<file path="config.mk">
export PLATFORM = ihp-sg13g2
export DESIGN_NAME = iiitb_rtc_disp
export DESIGN_NICKNAME = d
export VERILOG_FILES = /design/src/rtl/iiitb_rtc_disp.sv
export SDC_FILE = /design/constraint.sdc
export NUM_CORES = 1
export LEC_CHECK = 0
export BUFFER_PORTS_ARGS = -buffer_cell sg13g2_buf_4
export CORE_ASPECT_RATIO = 0.5
export CORE_MARGIN = 35
export CORE_UTILIZATION = 50
export CTS_BUF_LIST = sg13g2_buf_8
export CTS_CLUSTER_DIAMETER = 30
export DETAILED_ROUTE_END_ITERATION = 10
export GPL_TIMING_DRIVEN = 0
export PLACE_DENSITY = 0.72
export SLEW_MARGIN = 25
export SYNTH_ARGS = -nofsm -noshare
export SYNTH_HDL_FRONTEND = slang
export SYNTH_SLANG_ARGS = --single-unit
</file>
<file path="constraint.sdc">
create_clock -name clk -period 1.1 [get_ports clk]
set_input_delay 0.22 -clock clk [delete_from_list [all_inputs] [get_ports clk]]
set_output_delay 0.22 -clock clk [all_outputs]
set_load 0.005 [all_outputs]
</file>
<file path="src/rtl/iiitb_rtc_disp.sv">
`default_nettype none
// +------------------------------------------------------------------+
// | iiitb_rtc_disp : 6-digit multiplexed seven-segment scanner for    |
// |                  HH.MM.SS with per-frame snapshot and guard cycles |
// | Rev 1.0                                                            |
// +------------------------------------------------------------------+
module iiitb_rtc_disp #(
  parameter int REFRESH_DIV    = 8,
  parameter int BLANK_CYCLES   = 2,
  parameter bit BLANK_LEADING  = 1'b1,
  parameter bit SEG_ACTIVE_LOW = 1'b1,
  parameter bit AN_ACTIVE_LOW  = 1'b1
) (
  input  logic       clk,
  input  logic       rst,
  input  logic [3:0] hrm,
  input  logic [3:0] hrl,
  input  logic [3:0] minm,
  input  logic [3:0] minl,
  input  logic [3:0] secm,
  input  logic [3:0] secl,
  output logic [6:0] seg,
  output logic       dp,
  output logic [5:0] an
);

  typedef enum logic [0:0] {ST_BLANK = 1'b0, ST_DRIVE = 1'b1} state_e;

  localparam logic [15:0] C_SLOT_LAST = 16'(REFRESH_DIV - 1);
  localparam logic [15:0] C_BLANK_END = 16'(BLANK_CYCLES - 1);
  localparam logic [5:0]  C_AN_LEFT   = 6'b100000;

  state_e      state_q;
  logic [15:0] slot_cnt_q, slot_cnt_d;
  logic [2:0]  idx_q, idx_d;
  logic [3:0]  snap_q [6];
  logic [5:0]  an_q;
  logic [6:0]  seg_q;
  logic        dp_q;

  logic        w_slot_wrap;
  logic        w_frame_start;
  logic        w_lead_blank;
  logic        w_dp_slot;
  logic [3:0]  w_digit;
  logic [6:0]  w_seg_dec;
  logic [5:0]  w_an_dec;

  assign w_slot_wrap   = (slot_cnt_q == C_SLOT_LAST);
  assign w_frame_start = (slot_cnt_q == 16'd0) && (idx_q == 3'd0);
  assign w_digit       = snap_q[idx_q];
  assign w_lead_blank  = BLANK_LEADING && (idx_q == 3'd0) && (w_digit == 4'd0);
  assign w_dp_slot     = ((idx_q == 3'd1) || (idx_q == 3'd3)) && !snap_q[5][0];
  assign w_an_dec      = C_AN_LEFT >> idx_q;

  assign slot_cnt_d = w_slot_wrap ? 16'd0 : slot_cnt_q + 16'd1;
  assign idx_d      = !w_slot_wrap ? idx_q : (idx_q == 3'd5) ? 3'd0 : idx_q + 3'd1;

  always_comb begin
    w_seg_dec = 7'h40;
    case (w_digit)
      4'd0: w_seg_dec = 7'h3F;
      4'd1: w_seg_dec = 7'h06;
      4'd2: w_seg_dec = 7'h5B;
      4'd3: w_seg_dec = 7'h4F;
      4'd4: w_seg_dec = 7'h66;
      4'd5: w_seg_dec = 7'h6D;
      4'd6: w_seg_dec = 7'h7D;
      4'd7: w_seg_dec = 7'h07;
      4'd8: w_seg_dec = 7'h7F;
      4'd9: w_seg_dec = 7'h6F;
      default: w_seg_dec = 7'h40;
    endcase
  end

  always_ff @(posedge clk or negedge rst) begin
    if (!rst) begin
      slot_cnt_q <= 16'd0;
      idx_q      <= 3'd0;
      state_q    <= ST_BLANK;
      for (int i = 0; i < 6; i++) snap_q[i] <= 4'd0;
      an_q       <= 6'd0;
      seg_q      <= 7'd0;
      dp_q       <= 1'b0;
    end else begin
      slot_cnt_q <= slot_cnt_d;
      idx_q      <= idx_d;
      if (w_frame_start) begin
        snap_q[0] <= hrm;
        snap_q[1] <= hrl;
        snap_q[2] <= minm;
        snap_q[3] <= minl;
        snap_q[4] <= secm;
        snap_q[5] <= secl;
      end
      // state flips one edge ahead so DRIVE coincides with slot_cnt >= BLANK_CYCLES
      case (state_q)
        ST_BLANK: if (slot_cnt_q == C_BLANK_END) state_q <= ST_DRIVE;
        ST_DRIVE: if (w_slot_wrap) state_q <= ST_BLANK;
        default:  state_q <= ST_BLANK;
      endcase
      if (state_q == ST_DRIVE && !w_lead_blank) begin
        an_q  <= w_an_dec;
        seg_q <= w_seg_dec;
        dp_q  <= w_dp_slot;
      end else begin
        an_q  <= 6'd0;
        seg_q <= 7'd0;
        dp_q  <= 1'b0;
      end
    end
  end

  assign an  = AN_ACTIVE_LOW  ? ~an_q  : an_q;
  assign seg = SEG_ACTIVE_LOW ? ~seg_q : seg_q;
  assign dp  = SEG_ACTIVE_LOW ? ~dp_q  : dp_q;

endmodule
`default_nettype wire

</file>
<file path="ihp-sg13g2_excerpts/config.mk">
# Some lines of ihp-sg13g2/config.mk
# A value set with ?= is a default, which the design's own settings replace.
export DONT_USE_CELLS += \
sg13g2_lgcp_1 \
sg13g2_sighold \
sg13g2_slgcp_1 \
sg13g2_dfrbp_2
export CORE_MARGIN ?= 17.5
export PLACE_DENSITY ?= 0.65
export MIN_ROUTING_LAYER    ?= Metal2
export MAX_ROUTING_LAYER    ?= Metal5
</file>
<file path="ihp-sg13g2_excerpts/tech.lef">
# Some lines of ihp-sg13g2/lef/sg13g2_tech.lef
LAYER Metal2
  TYPE ROUTING ;
  DIRECTION VERTICAL ;
  PITCH 0.48 ;
  WIDTH 0.20 ;
END Metal2
LAYER Metal3
  TYPE ROUTING ;
  DIRECTION HORIZONTAL ;
  PITCH 0.42 ;
  WIDTH 0.20 ;
END Metal3
LAYER Metal4
  TYPE ROUTING ;
  DIRECTION VERTICAL ;
  PITCH 0.48 ;
  WIDTH 0.20 ;
END Metal4
LAYER Metal5
  TYPE ROUTING ;
  DIRECTION HORIZONTAL ;
  PITCH 0.42 ;
  WIDTH 0.20 ;
END Metal5
# Some lines of ihp-sg13g2/lef/sg13g2_stdcell.lef
SITE CoreSite
  CLASS CORE ;
  SIZE 0.48 BY 3.78 ;
END CoreSite
</file>
<file path="ihp-sg13g2_excerpts/setRC.tcl">
# Some lines of ihp-sg13g2/setRC.tcl
# Resistance in kohm and capacitance in pF, per um of wire. Final timing uses extracted values instead.
set_layer_rc -layer Metal2 -resistance 2.53519E-03 -capacitance 1.69121E-04
set_layer_rc -layer Metal3 -resistance 1.54329E-03 -capacitance 1.82832E-04
set_layer_rc -layer Metal4 -resistance 6.31424E-04 -capacitance 1.66454E-04
set_layer_rc -layer Metal5 -resistance 6.84051E-04 -capacitance 8.57431E-05
set_wire_rc -signal -resistance 2.07259E-03 -capacitance 1.73072E-04
set_wire_rc -clock -resistance 2.48603E-03 -capacitance 1.44812E-04
</file>
<file path="ihp-sg13g2_excerpts/cells.lib">
/* Excerpt of the cell library that the flow read, with its values unchanged. It holds, for a
   selection of cell families, the type with the most instances after synthesis of run 1. Some cells
   of the worst setup path after synthesis of run 1 are included. Some of that path's arcs have
   their delay table, in full. Everything else is left out. */
/* ihp-sg13g2/lib/sg13g2_stdcell_typ_1p20V_25C.lib */
library (sg13g2_stdcell_typ_1p20V_25C) {
  delay_model : table_lookup;
  capacitive_load_unit (1,pf);
  leakage_power_unit : "1pW";
  time_unit : "1ns";
  voltage_unit : "1V";
  nom_temperature : 25;
  nom_voltage : 1.2;
  operating_conditions (sg13g2_stdcell_typ_1p20V_25C) {
    process : 1;
    temperature : 25;
    voltage : 1.2;
  }
  lu_table_template (TIMING_DELAY_7x7ds1) {
    variable_1 : input_net_transition;
    variable_2 : total_output_net_capacitance;
  }
  cell (sg13g2_buf_8) {
    area : 23.5872;
    pin (X) {
      direction : "output";
      function : "A";
      timing () {
        related_pin : "A";
        timing_sense : positive_unate;
        timing_type : combinational;
        cell_rise (TIMING_DELAY_7x7ds1) {
          index_1 ("0.0186, 0.0966, 0.174, 0.3294, 0.6408, 1.263, 2.5074");
          index_2 ("0.001, 0.1872, 0.312, 0.5184, 0.864, 1.44, 2.4");
          values ( \
            "0.0558704, 0.128711, 0.172578, 0.244419, 0.365035, 0.565099, 0.898737", \
            "0.0936785, 0.167695, 0.211413, 0.283443, 0.403843, 0.604508, 0.938082", \
            "0.118276, 0.194256, 0.23788, 0.309986, 0.430223, 0.630608, 0.964049", \
            "0.153844, 0.234287, 0.277558, 0.348997, 0.468887, 0.668695, 1.00243", \
            "0.202884, 0.292883, 0.335451, 0.406911, 0.526009, 0.725633, 1.05896", \
            "0.269509, 0.377137, 0.419155, 0.489546, 0.608051, 0.806617, 1.13888", \
            "0.359444, 0.487487, 0.536873, 0.606497, 0.725066, 0.923544, 1.25452" \
          );
        }
      }
    }
    pin (A) {
      direction : "input";
      capacitance : 0.00856578;
    }
  }
  cell (sg13g2_dfrbpq_1) {
    area : 48.9888;
    cell_leakage_power : 510.516;
    pin (Q) {
      direction : "output";
      function : "IQ";
      timing () {
        related_pin : "CLK";
        timing_sense : non_unate;
        timing_type : rising_edge;
        cell_fall (TIMING_DELAY_7x7ds1) {
          index_1 ("0.0186, 0.0966, 0.174, 0.3294, 0.6408, 1.263, 2.5074");
          index_2 ("0.001, 0.0234, 0.039, 0.0648, 0.108, 0.18, 0.3");
          values ( \
            "0.154285, 0.209118, 0.243731, 0.300859, 0.396453, 0.555453, 0.820278", \
            "0.191894, 0.246853, 0.281603, 0.338701, 0.434144, 0.593605, 0.857955", \
            "0.217177, 0.272107, 0.306819, 0.363899, 0.459339, 0.618299, 0.883161", \
            "0.253708, 0.308658, 0.343414, 0.400468, 0.495945, 0.654813, 0.919667", \
            "0.304544, 0.359502, 0.394272, 0.451322, 0.546755, 0.705678, 0.97054", \
            "0.373717, 0.428682, 0.463415, 0.520528, 0.615938, 0.774976, 1.03977", \
            "0.460282, 0.51517, 0.549932, 0.607023, 0.702482, 0.861511, 1.12629" \
          );
        }
      }
    }
    pin (CLK) {
      direction : "input";
      capacitance : 0.00276968;
    }
    pin (D) {
      direction : "input";
      capacitance : 0.00141962;
    }
    pin (RESET_B) {
      direction : "input";
      capacitance : 0.00508666;
    }
    ff (IQ,IQN) {
      clear : "RESET_B'";
      clocked_on : "CLK";
      next_state : "D";
    }
  }
  cell (sg13g2_inv_1) {
    area : 5.4432;
    cell_leakage_power : 63.0032;
    pin (Y) {
      direction : "output";
      function : "!(A)";
    }
    pin (A) {
      direction : "input";
      capacitance : 0.00286745;
    }
  }
  cell (sg13g2_mux2_1) {
    area : 18.144;
    cell_leakage_power : 246.339;
    pin (X) {
      direction : "output";
      function : "(!S*A0)+(S*A1)";
    }
    pin (A0) {
      direction : "input";
      capacitance : 0.00278055;
    }
    pin (A1) {
      direction : "input";
      capacitance : 0.00288461;
    }
    pin (S) {
      direction : "input";
      capacitance : 0.00505031;
    }
  }
  cell (sg13g2_nand2_1) {
    area : 7.2576;
    cell_leakage_power : 81.2456;
    pin (Y) {
      direction : "output";
      function : "!(A*B)";
    }
    pin (A) {
      direction : "input";
      capacitance : 0.00288593;
    }
    pin (B) {
      direction : "input";
      capacitance : 0.00297812;
    }
  }
  cell (sg13g2_nand4_1) {
    area : 10.8864;
    pin (Y) {
      direction : "output";
      function : "!(A*B*C*D)";
      timing () {
        related_pin : "C";
        timing_sense : negative_unate;
        timing_type : combinational;
        cell_fall (TIMING_DELAY_7x7ds1) {
          index_1 ("0.0186, 0.0966, 0.174, 0.3294, 0.6408, 1.263, 2.5074");
          index_2 ("0.001, 0.0234, 0.039, 0.0648, 0.108, 0.18, 0.3");
          values ( \
            "0.0791897, 0.257114, 0.379621, 0.581898, 0.920276, 1.48483, 2.42468", \
            "0.10484, 0.287102, 0.410026, 0.612881, 0.951772, 1.51633, 2.45636", \
            "0.122763, 0.31317, 0.436788, 0.639716, 0.978718, 1.5433, 2.48382", \
            "0.149237, 0.359991, 0.487556, 0.692292, 1.03187, 1.59691, 2.53813", \
            "0.184844, 0.43981, 0.57861, 0.793643, 1.13878, 1.70466, 2.64554", \
            "0.231357, 0.56474, 0.728882, 0.968928, 1.3381, 1.91894, 2.86522", \
            "0.305536, 0.750595, 0.96008, 1.24848, 1.67121, 2.30329, 3.28792" \
          );
        }
      }
    }
    pin (A) {
      direction : "input";
      capacitance : 0.00287103;
    }
    pin (B) {
      direction : "input";
      capacitance : 0.00301034;
    }
    pin (C) {
      direction : "input";
      capacitance : 0.00302907;
    }
    pin (D) {
      direction : "input";
      capacitance : 0.00299934;
    }
  }
  cell (sg13g2_o21ai_1) {
    area : 9.072;
    cell_leakage_power : 126.64;
    pin (Y) {
      direction : "output";
      function : "!((A1+A2)*B1)";
    }
    pin (A1) {
      direction : "input";
      capacitance : 0.00337155;
    }
    pin (A2) {
      direction : "input";
      capacitance : 0.0033406;
    }
    pin (B1) {
      direction : "input";
      capacitance : 0.00320963;
    }
  }
}
</file>
# Word level (Yosys, flattened, before mapping)
# Memory sizes are Yosys's and may differ from the RTL's.
# Index checks and enable logic that the tools add are counted.
[totals]
reg_bits = 58
rom_bits = 112
input_bits = 26
out_inout_bits = 14
word_cells = 48
n_memories = 1
[classes]
addsub = 2
magnitude_cmp = 1
eq_ne = 5
n_shift = 1
mux = 11
n_bitwise = 5
reduce_logical = 10
[mem_list]
columns = ["memory", "depth", "width", "read_ports", "rd_clocked_by_memory_dff", "wr", "line_no", "source"]
rows = [
  ["(name not given)", 16, 7, 1, 0, 0, "61", "case (w_digit)"],
]
[ops]
columns = ["operator", "n"]
rows = [
  ["adder 16 x 1 -> 16 bit, second input constant", 1],
  ["equality test 16 x 1 -> 1 bit, second input constant", 1],
  ["equality test 16 x 3 -> 1 bit, second input constant", 1],
  ["zero test 16 bit", 1],
  ["two-way mux 16 bit", 1],
  ["binary-select mux 4 bit (select 3 bit)", 1],
  ["two-way mux 4 bit", 2],
  ["two-way mux 7 bit", 1],
  ["inverter 7 bit", 1],
  ["two-way mux 6 bit", 1],
  ["inverter 6 bit", 1],
  [">> shifter 6 x 3 -> 6 bit, first input constant", 1],
  [">= comparator 4 bit, second input constant", 1],
  ["logical AND 1 bit", 4],
  ["zero test 4 bit", 1],
  ["inverter 3 -> 4 bit", 1],
  ["adder 3 x 1 -> 3 bit, second input constant", 1],
  ["equality test 3 x 1 -> 1 bit, second input constant", 1],
  ["equality test 3 x 2 -> 1 bit, second input constant", 1],
  ["equality test 3 bit, second input constant", 1],
  ["zero test 3 bit", 1],
  ["two-way mux 1 bit", 3],
  ["two-way mux 3 bit", 1],
  ["zero test 1 bit", 2],
  ["3 further kinds", 4],
]

# Longest topological paths before layout
# Gate-level depths: netlist of run 1.
[logic_depth]
word_depth = 9
depth_mapped = 9
ltp_nobuf = 6

# Worst setup path after synthesis of run 1
# No wires, ideal clock.
[synth_path]
kind = "register to register"
start = "reg slot_cnt_q[10]"
end = "reg snap_q[10] (netlist bit)"
setup_ns = 0.122
t_arrival_ns = 1.040
t_required_ns = 0.978
path_slack_ns = -0.062
path_stages_with_launch = 7
n_path_buf = 2
synth_period_minus_slack_ns = 1.162
path_cell_list = "dfrbpq_1 -> nor4_2 -> nand4_1 -> nor2b_2 -> buf_8 -> buf_16 -> mux2_1"
[synth_via]
elab_chain_cells = 2
[synth_rtl]
columns = ["element", "line_no", "source"]
rows = [
  ["start, declared", "34", "logic [15:0] slot_cnt_q, slot_cnt_d;"],
  ["start signal, assigned", "86", "slot_cnt_q <= slot_cnt_d;"],
  ["zero test 16 bit", "50", "assign w_frame_start = (slot_cnt_q == 16'd0) && (idx_q == 3'd0);"],
  ["logical AND 1 bit", "50", ""],
  ["end, declared", "36", "logic [3:0] snap_q [6];"],
]
# Every way passes these cells.
# A chain may end at the register's enable or synchronous reset.

# Worst setup path in the final report of run 1
[layout_path]
start = "reg idx_q[1]"
end = "reg seg_q[3]"
[layout_via]
elab_chain_cells = 9
word_cells_on_any_way = 11
classes_between = "mux: 4; bitwise: 1; reduce/logical: 5; memory: 1"
[layout_rtl]
columns = ["element", "line_no", "source"]
rows = [
  ["start, declared", "35", "logic [2:0] idx_q, idx_d;"],
  ["start signal, assigned", "87", "idx_q <= idx_d;"],
  ["branches (longest 8 deep; another with memory (16 x 7 bit))", "-", ""],
  ["two-way mux 7 bit *", "102", "if (state_q == ST_DRIVE && !w_lead_blank) begin"],
  ["end signal, assigned", "104", "seg_q <= w_seg_dec;"],
  ["end, declared", "38", "logic [6:0] seg_q;"],
]
# Mark *: on every way between the ends. The select of a mux whose other input is x is not followed.

# The excerpt's cells in the synthesized netlist of run 1
[synth_cells_by_type]
columns = ["lib_cell", "n", "area_um2"]
rows = [
  ["dfrbpq_1", 58, 2841.4],
  ["nand2_1", 26, 188.7],
  ["inv_1", 22, 119.8],
  ["mux2_1", 20, 362.9],
  ["o21ai_1", 15, 136.1],
  ["nand4_1", 5, 54.4],
  ["buf_8", 4, 94.3],
  ["types not in the excerpt (30)", 108, 1367.9],
  ["all cells", 258, 5165.4],
]

# Worst setup path after synthesis of run 1, arc by arc
# No wires, ideal clock.
[synth_path_start]
kind = "register to register"
launch_clk_at_ns = 0.0000
[synth_path_arcs]
columns = ["lib_cell", "pins", "edge_in_out", "in_slew_ns", "load_pF", "arc_delay_ns", "t_out_ns"]
rows = [
  ["dfrbpq_1", "CLK->Q", "rise->fall", 0.0000, 0.0223, 0.1975, 0.1975],
  ["nor4_2", "B->Y", "fall->rise", 0.0756, 0.0031, 0.1378, 0.3353],
  ["nand4_1", "C->Y", "rise->fall", 0.0930, 0.0199, 0.2575, 0.5928],
  ["nor2b_2", "A->Y", "fall->rise", 0.2494, 0.0087, 0.1016, 0.6944],
  ["buf_8", "A->X", "rise->rise", 0.0884, 0.0754, 0.1192, 0.8136],
  ["buf_16", "A->X", "rise->rise", 0.0526, 0.0510, 0.0824, 0.8960],
  ["mux2_1", "S->X", "rise->fall", 0.0281, 0.0014, 0.1439, 1.0399],
]
[synth_path_end]
t_arrival_ns = 1.0399
t_required_ns = 0.9783
path_slack_ns = -0.0616

==> impl_metrics.yaml, run 1 <==
routing:
  postRouteAntennaNets: 0
  drc: 0
  wire_per_inst_um: 27.65
  metal4_length_um: 329
  metal3RoutedLength_um: 4320
  highest_layer: "Metal4"
  vias_per_cell: 5.827
  wl_metal2_um: 6076
  dr.pass1.iters: 4
  vias: 2261
  wl_um: 10730
  drt_iter0_drc: 151
placement:
  place_inst: 317
  io_buffer_count: 39
  routabilityCongestion: 0.4934
  hpwl_um: 7367
  dpl-instance-area_um2: 5886
pwr:
  peakVddDrop_mv: 3.817
  p_per_area_nw_per_um2: 674.1
  leakagePower_nw: 234.3
  total_power_mw: 4.897
synthesis:
  ys.warnings.count: 1
  yosysSeqAreaShare_pct: 55.01
  synth_top_area_share_pct: 55.01
  syn_area_um2: 5166
  synth_top_area_cell: "dfrbpq_1"
  ys_seq_elements: 58
  ys_types: 37
  synthCells: 258
  synth_nets: 284
  synth.area.top_cells: "dfrbpq_1 (55%), mux2_1 (7.0%), nand2_1 (3.7%)"
  avgSynthCellArea_um2: 20.02
floorplan:
  tap_cells: 0
  ios: 40
  core_um2: 9765
  die_area_um2: 30320
  num_rows: 18
  initial_core_util_pct: 52.90
  die_w_um: 213.7
  die_y_um: 141.9
worst_setup_path:
  r2r_end: "seg_q[3]"
  ff2ff_path_depth: 8
  cp.arrival_ns: 1.46
  rr_startpoint: "idx_q[1]"
  start_kind: "flip-flop"
  cp-end-kind: "flip-flop"
  cp.required_ns: 1.20
  crit_type: "reg2reg"
  rrSetupSlack_ns: -0.26
  crit_fanout: 6
flow_run:
  cap_violations: 0
timing:
  drv_slew: 0
  setup_tns_ns: -6.142
  tightest_slew_ns: 0.2566
  rsz0062_at_grt: "yes"
  fin_worst_skew_ns: 0.005756
  hold_viol: 0
  drv_fanout: 1
  slew-limit-headroom_pct: 89.77
  min_period_ns: 1.362
  fmax_ghz: 0.7342
  setup_slack_ns: -0.2621
  setup_viol: 36
  hold_ws_ns: 0.1527
  min_period_over_period_pct: 123.8
final_layout:
  num-fill-cells: 375
  multi_input_area_um2: 2058
  drive_above_1_share_pct: 34.79
  design_area_um2: 7265
  antenna_cells: 0
  synthToLayoutAreaGrowth_pct: 40.64
  layout_commonest_cell: "dfrbpq_1"
  seq_area_um2: 2858
  fin_cells: 388
  layout_common_cells: "dfrbpq_1 (49), buf_4 (40), buf_1 (37)"
  nNetsFinal: 402
worst_hold_path:
  worstHoldPathType: "in2reg"
  min_from: "minl[3]"
  holdPathStages: 3
  hold_end: "snap_q[11]"
grt:
  grt_pass1_wl_um: 15680
  grt_start_max_net_pins: 17
  antenna_found_initial: 0
  grtUsageTotal_pct: 4.626
  grt_pass1_vias: 2314
  grt.overflow.total: 0
clocking:
  cts_tree: "built"
  cts.path.max_buffers: 2
  clockRootBuffer: "buf_8"
  h-tree-depth: 4
  clk_pin_slew_ns: 0.03
  cts_inserted_buffers: 17
  ctsHoldBuffers: 0
  clock_latency_ns: 0.23
  cts_sinks: 58
run_status:
  status: "complete, but fails checks"
  violations: "max-fanout violations, negative setup slack"
==> report_power, final <==
part / internal [mW] / switching, mW
clock network: 1.16 / 0.660
registers: 2.87 / 0.0197
logic: 0.106 / 0.0844
==> worst max path at each step <==
| stage | startpoint | end | slack [ns] |
|---|---|---|---|
| global route | idx_q[2] | seg_q[3] | -0.34 |
| floorplan | slot_cnt_q[3] | snap_q[10] | -0.03 |
| finish | idx_q[1] | seg_q[3] | -0.26 |
| CTS | idx_q[2] | snap_q[9] | -0.26 |
| global placement | slot_cnt_q[3] | snap_q[16] | -0.15 |
| detailed placement | idx_q[2] | snap_q[20] | -0.94 |
==> layer usage <==
| layer | vias to the layer above | track usage (%) |
|---|---|---|
| Metal4 | 0 | 0 |
| Metal3 | 69 | 7.250 |
| Metal1 | 1185 | - |
| Metal2 | 1007 | 11.75 |
| Metal5 | - | 0 |
==> final cells by class <==
class,count,share of cell area [%]
timing repair buffer,100,20.93
multi-input combinational,167,28.32
sequential,58,39.34
buffer,10,3.172
clock inverter,14,1.049
inverter,22,1.673
clock buffer,17,5.519
==> critical path: stages, from the launching register on <==
cell	delay, ns
dfrbpq_2	0.20
buf_16	0.09
buf_2	0.09
or3_1	0.15
o21ai_1	0.09
a21o_1	0.17
nand4_1	0.20
or4_1	0.20
nand3_1	0.05
==> flip-flops by register name (all words and copies together) (netlist names) <==
signal / count
an_q: 6
seg_q: 7
idx_q: 3
dp_q: 1
state_q: 1
slot_cnt_q: 16
snap_q: 24
==> what timing repair did <==
item                                    CTS  global route
endpoints found under the setup margin   41            38
gates resized for setup                  53            28
setup buffers                            23            21
pin swaps                                20            19
==> kinds of logic after synthesis <==
| group | after synthesis | synth area share [%] |
|---|---|---|
| mux | 28 | 10.12 |
| simple gates | 88 | 16.58 |
| buf+inv | 33 | 6.814 |
| compound gates | 36 | 7.268 |
| flops | 58 | 55.01 |
| xor+xnor | 15 | 4.215 |
==> Yosys cell counts <==
library cell and count:
or4_1 1, nand2_2 1, xor2_1 6, buf_8 4, mux2_1 20, nand2_1 26, nor4_1 3, nand3b_1 1
a21o_2 1, nor4_2 3, buf_4 1, mux2_2 8, nand3_1 6, nor2_2 1, buf_2 2, inv_1 22
a22oi_1 4, buf_1 2, nor3_2 1, nand2b_1 9, and3_1 1, dfrbpq_1 58, o21ai_1 15, nand4_1 5
nor2b_1 5, a21o_1 4, buf_16 2, nor2_1 6, and4_2 1, and3_2 1, or3_1 6, xnor2_1 9
nor2b_2 2, and2_1 2, nor3_1 7, a221oi_1 4, a21oi_1 8
==> metrics by stage <==
step                      setup slack [ns]  utilization, %
after floorplan                   -0.03176               -
after CTS                          -0.2597           70.68
final                              -0.2621           74.40
after detailed placement           -0.9368           60.28
after global routing               -0.3376           74.40
after global placement             -0.1507           58.79
No activity file was read; power rests on OpenSTA's default activity.
==> run 2, diff against run 1 <==
--- a/config.mk
+++ b/config.mk
@@ -13,7 +13,7 @@
 export CTS_CLUSTER_DIAMETER = 30
 export DETAILED_ROUTE_END_ITERATION = 10
 export GPL_TIMING_DRIVEN = 0
-export PLACE_DENSITY = 0.72
+export PLACE_DENSITY = 0.69
 export SLEW_MARGIN = 25
 export SYNTH_ARGS = -nofsm -noshare
 export SYNTH_HDL_FRONTEND = slang
==> constraint.sdc (replaced) <==
create_clock -name clk -period 1.55 [get_ports clk]
set_input_delay 0.31 -clock clk [delete_from_list [all_inputs] [get_ports clk]]
set_output_delay 0.31 -clock clk [all_outputs]
set_load 0.005 [all_outputs]
==> impl_metrics.yaml, run 2 (synthesized netlist as in run 1, its figures left out) <==
final_layout:
  fin_cells: 344
  layout_commonest_cell: "dfrbpq_1"
  antenna_cells: 0
  nNetsFinal: 366
  layout_common_cells: "dfrbpq_1 (58), buf_4 (42), inv_1 (28)"
  num-fill-cells: 465
  largest_register_ffs: 24
  reg_top3: "snap_q: 24 flops, slot_cnt_q: 16 flops, seg_q: 7 flops"
  drive_above_1_share_pct: 26.74
  synthToLayoutAreaGrowth_pct: 23.67
  largest_register: "snap_q"
grt:
  grt_pass1_vias: 2282
  grt.overflow.total: 0
  grtUsageTotal_pct: 4.416
  grt_pass1_wl_um: 15060
  antenna_found_initial: 0
  grt_start_max_net_pins: 17
placement:
  hpwl_um: 7422
  io_buffer_count: 39
  routabilityCongestion: 0.4916
  place_inst: 317
floorplan:
  ios: 40
  tap_cells: 0
  core_um2: 9765
  die_w_um: 213.7
  die_area_um2: 30320
  initial_core_util_pct: 52.90
  die_y_um: 141.9
  num_rows: 18
clocking:
  cts.path.max_buffers: 2
  cts_inserted_buffers: 17
  clock_latency_ns: 0.22
  cts_tree: "built"
  clk_pin_slew_ns: 0.03
  clockRootBuffer: "buf_8"
  h-tree-depth: 4
  cts_sinks: 58
  ctsHoldBuffers: 0
routing:
  wl_metal2_um: 5268
  vias_per_cell: 6.000
  postRouteAntennaNets: 0
  dr.pass1.iters: 4
  metal4_length_um: 164
  wire_per_inst_um: 27.66
  drc: 0
  metal3RoutedLength_um: 4079
  drt_iter0_drc: 55
  vias: 2064
  wl_um: 9514
worst_setup_path:
  crit_family: "buffers and inverters"
  cp_common_cell: "buf_2"
  crit_path_max_incr_delay_ns: 0.18
  crit_chain: "buf_8, buf_4, buf_8, buf_2, nor4_1, a221oi_1, o21ai_1, buf_2, buf_2, nand2_1, or3_1, nand3_1"
  cp-end-kind: "flip-flop"
  crit_fanout: 8
  path_buf_inv: 6
  crit_type: "reg2reg"
  cp.arrival_ns: 1.60
  cp.required_ns: 1.65
  crit_slowest_cell: "dfrbpq_1"
  start_kind: "flip-flop"
timing:
  drv_fanout: 1
  hold_viol: 0
  slew-limit-headroom_pct: 86.98
  rsz0062_at_grt: "no"
  fin_worst_skew_ns: 0.007213
  min_period_ns: 1.503
  tightest_slew_ns: 0.3264
  drv_slew: 0
  min_period_over_period_pct: 96.95
  fmax_ghz: 0.6655
  setup_viol: 0
flow_run:
  cap_violations: 0
run_status:
  violations: "max-fanout violations"
  status: "complete, but fails checks"
pwr:
  leakagePower_nw: 261.3
  total_power_mw: 3.399
  peakVddDrop_mv: 6.285
  p_per_area_nw_per_um2: 532.0
worst_hold_path:
  worstHoldPathType: "in2reg"
run 2: through the flow:
stage | area [um^2] | hold WS, ns | setup WS (ns) | setup TNS [ns] | util, %
after floorplan | 5166 | 0.2482 | 0.3884 | 0 | -
after global placement | 5732 | 0.2774 | 0.2606 | 0 | 58.70
after detailed placement | 5877 | 0.2840 | -0.4509 | -6.753 | 60.18
after CTS | 6365 | 0.2449 | 0.005952 | 0 | 65.18
after global routing | 6389 | 0.2428 | 0.005262 | 0 | 65.42
final | 6389 | 0.2535 | 0.04735 | 0 | 65.42
run 2: repair_timing:
action,CTS,global route
endpoints found under the hold margin,0,0
setup buffers,3,1
cloned,0,0
pin swaps,1,0
endpoints found under the setup margin,29,14
gates resized for setup,10,2
run 2: tightest hold or removal path, delay by kind of cell:
family	cells	cell delay [ns]
and+or+nand+nor	1	0.03
buffers and inverters	1	0.06
AOI/OAI and AO/OA	1	0.04
run 2: worst paths after layout:
path | to | startpoint | cells after the start | slack, ns
setup / recovery | seg_q[3] | idx_q[1] | 12 | 0.05
hold / removal | snap_q[15] | minm[3] | 3 | 0.25
setup reg to reg | seg_q[3] | idx_q[1] | 12 | 0.05
hold reg to reg | slot_cnt_q[14] | slot_cnt_q[14] | 1 | 0.29
max in group asynchronous | dp_q | rst | 4 | 0.52
min in group asynchronous | slot_cnt_q[3] | rst | 2 | 0.43
run 2: cell type report:
cell class              instances  area, um^2  share of cell area, %
clock inverters                 6       32.66                 0.5112
repair buffers                 63       778.4                  12.18
clock buffers                  17       401.0                  6.277
inverters                      22       119.8                  1.874
plain buffers                  11       232.2                  3.635
flip-flops and latches         58        2841                  44.48
multi-input cells             167        1983                  31.04
run 2: metal layers:
layer | track usage, % | share of wire, % | vias to the layer above
Metal1 | - | - | 1100
Metal3 | 7.182 | 43 | 36
Metal4 | 0 | 1.7 | 2
Metal2 | 10.88 | 55 | 926
Metal5 | 0 | 0.021 | -
run 2: power by group:
part / switching [mW] / total, mW / internal, mW
registers: 0.0127 / 2.05 / 2.03
clock network: 0.425 / 1.23 / 0.806
logic: 0.0536 / 0.121 / 0.0676
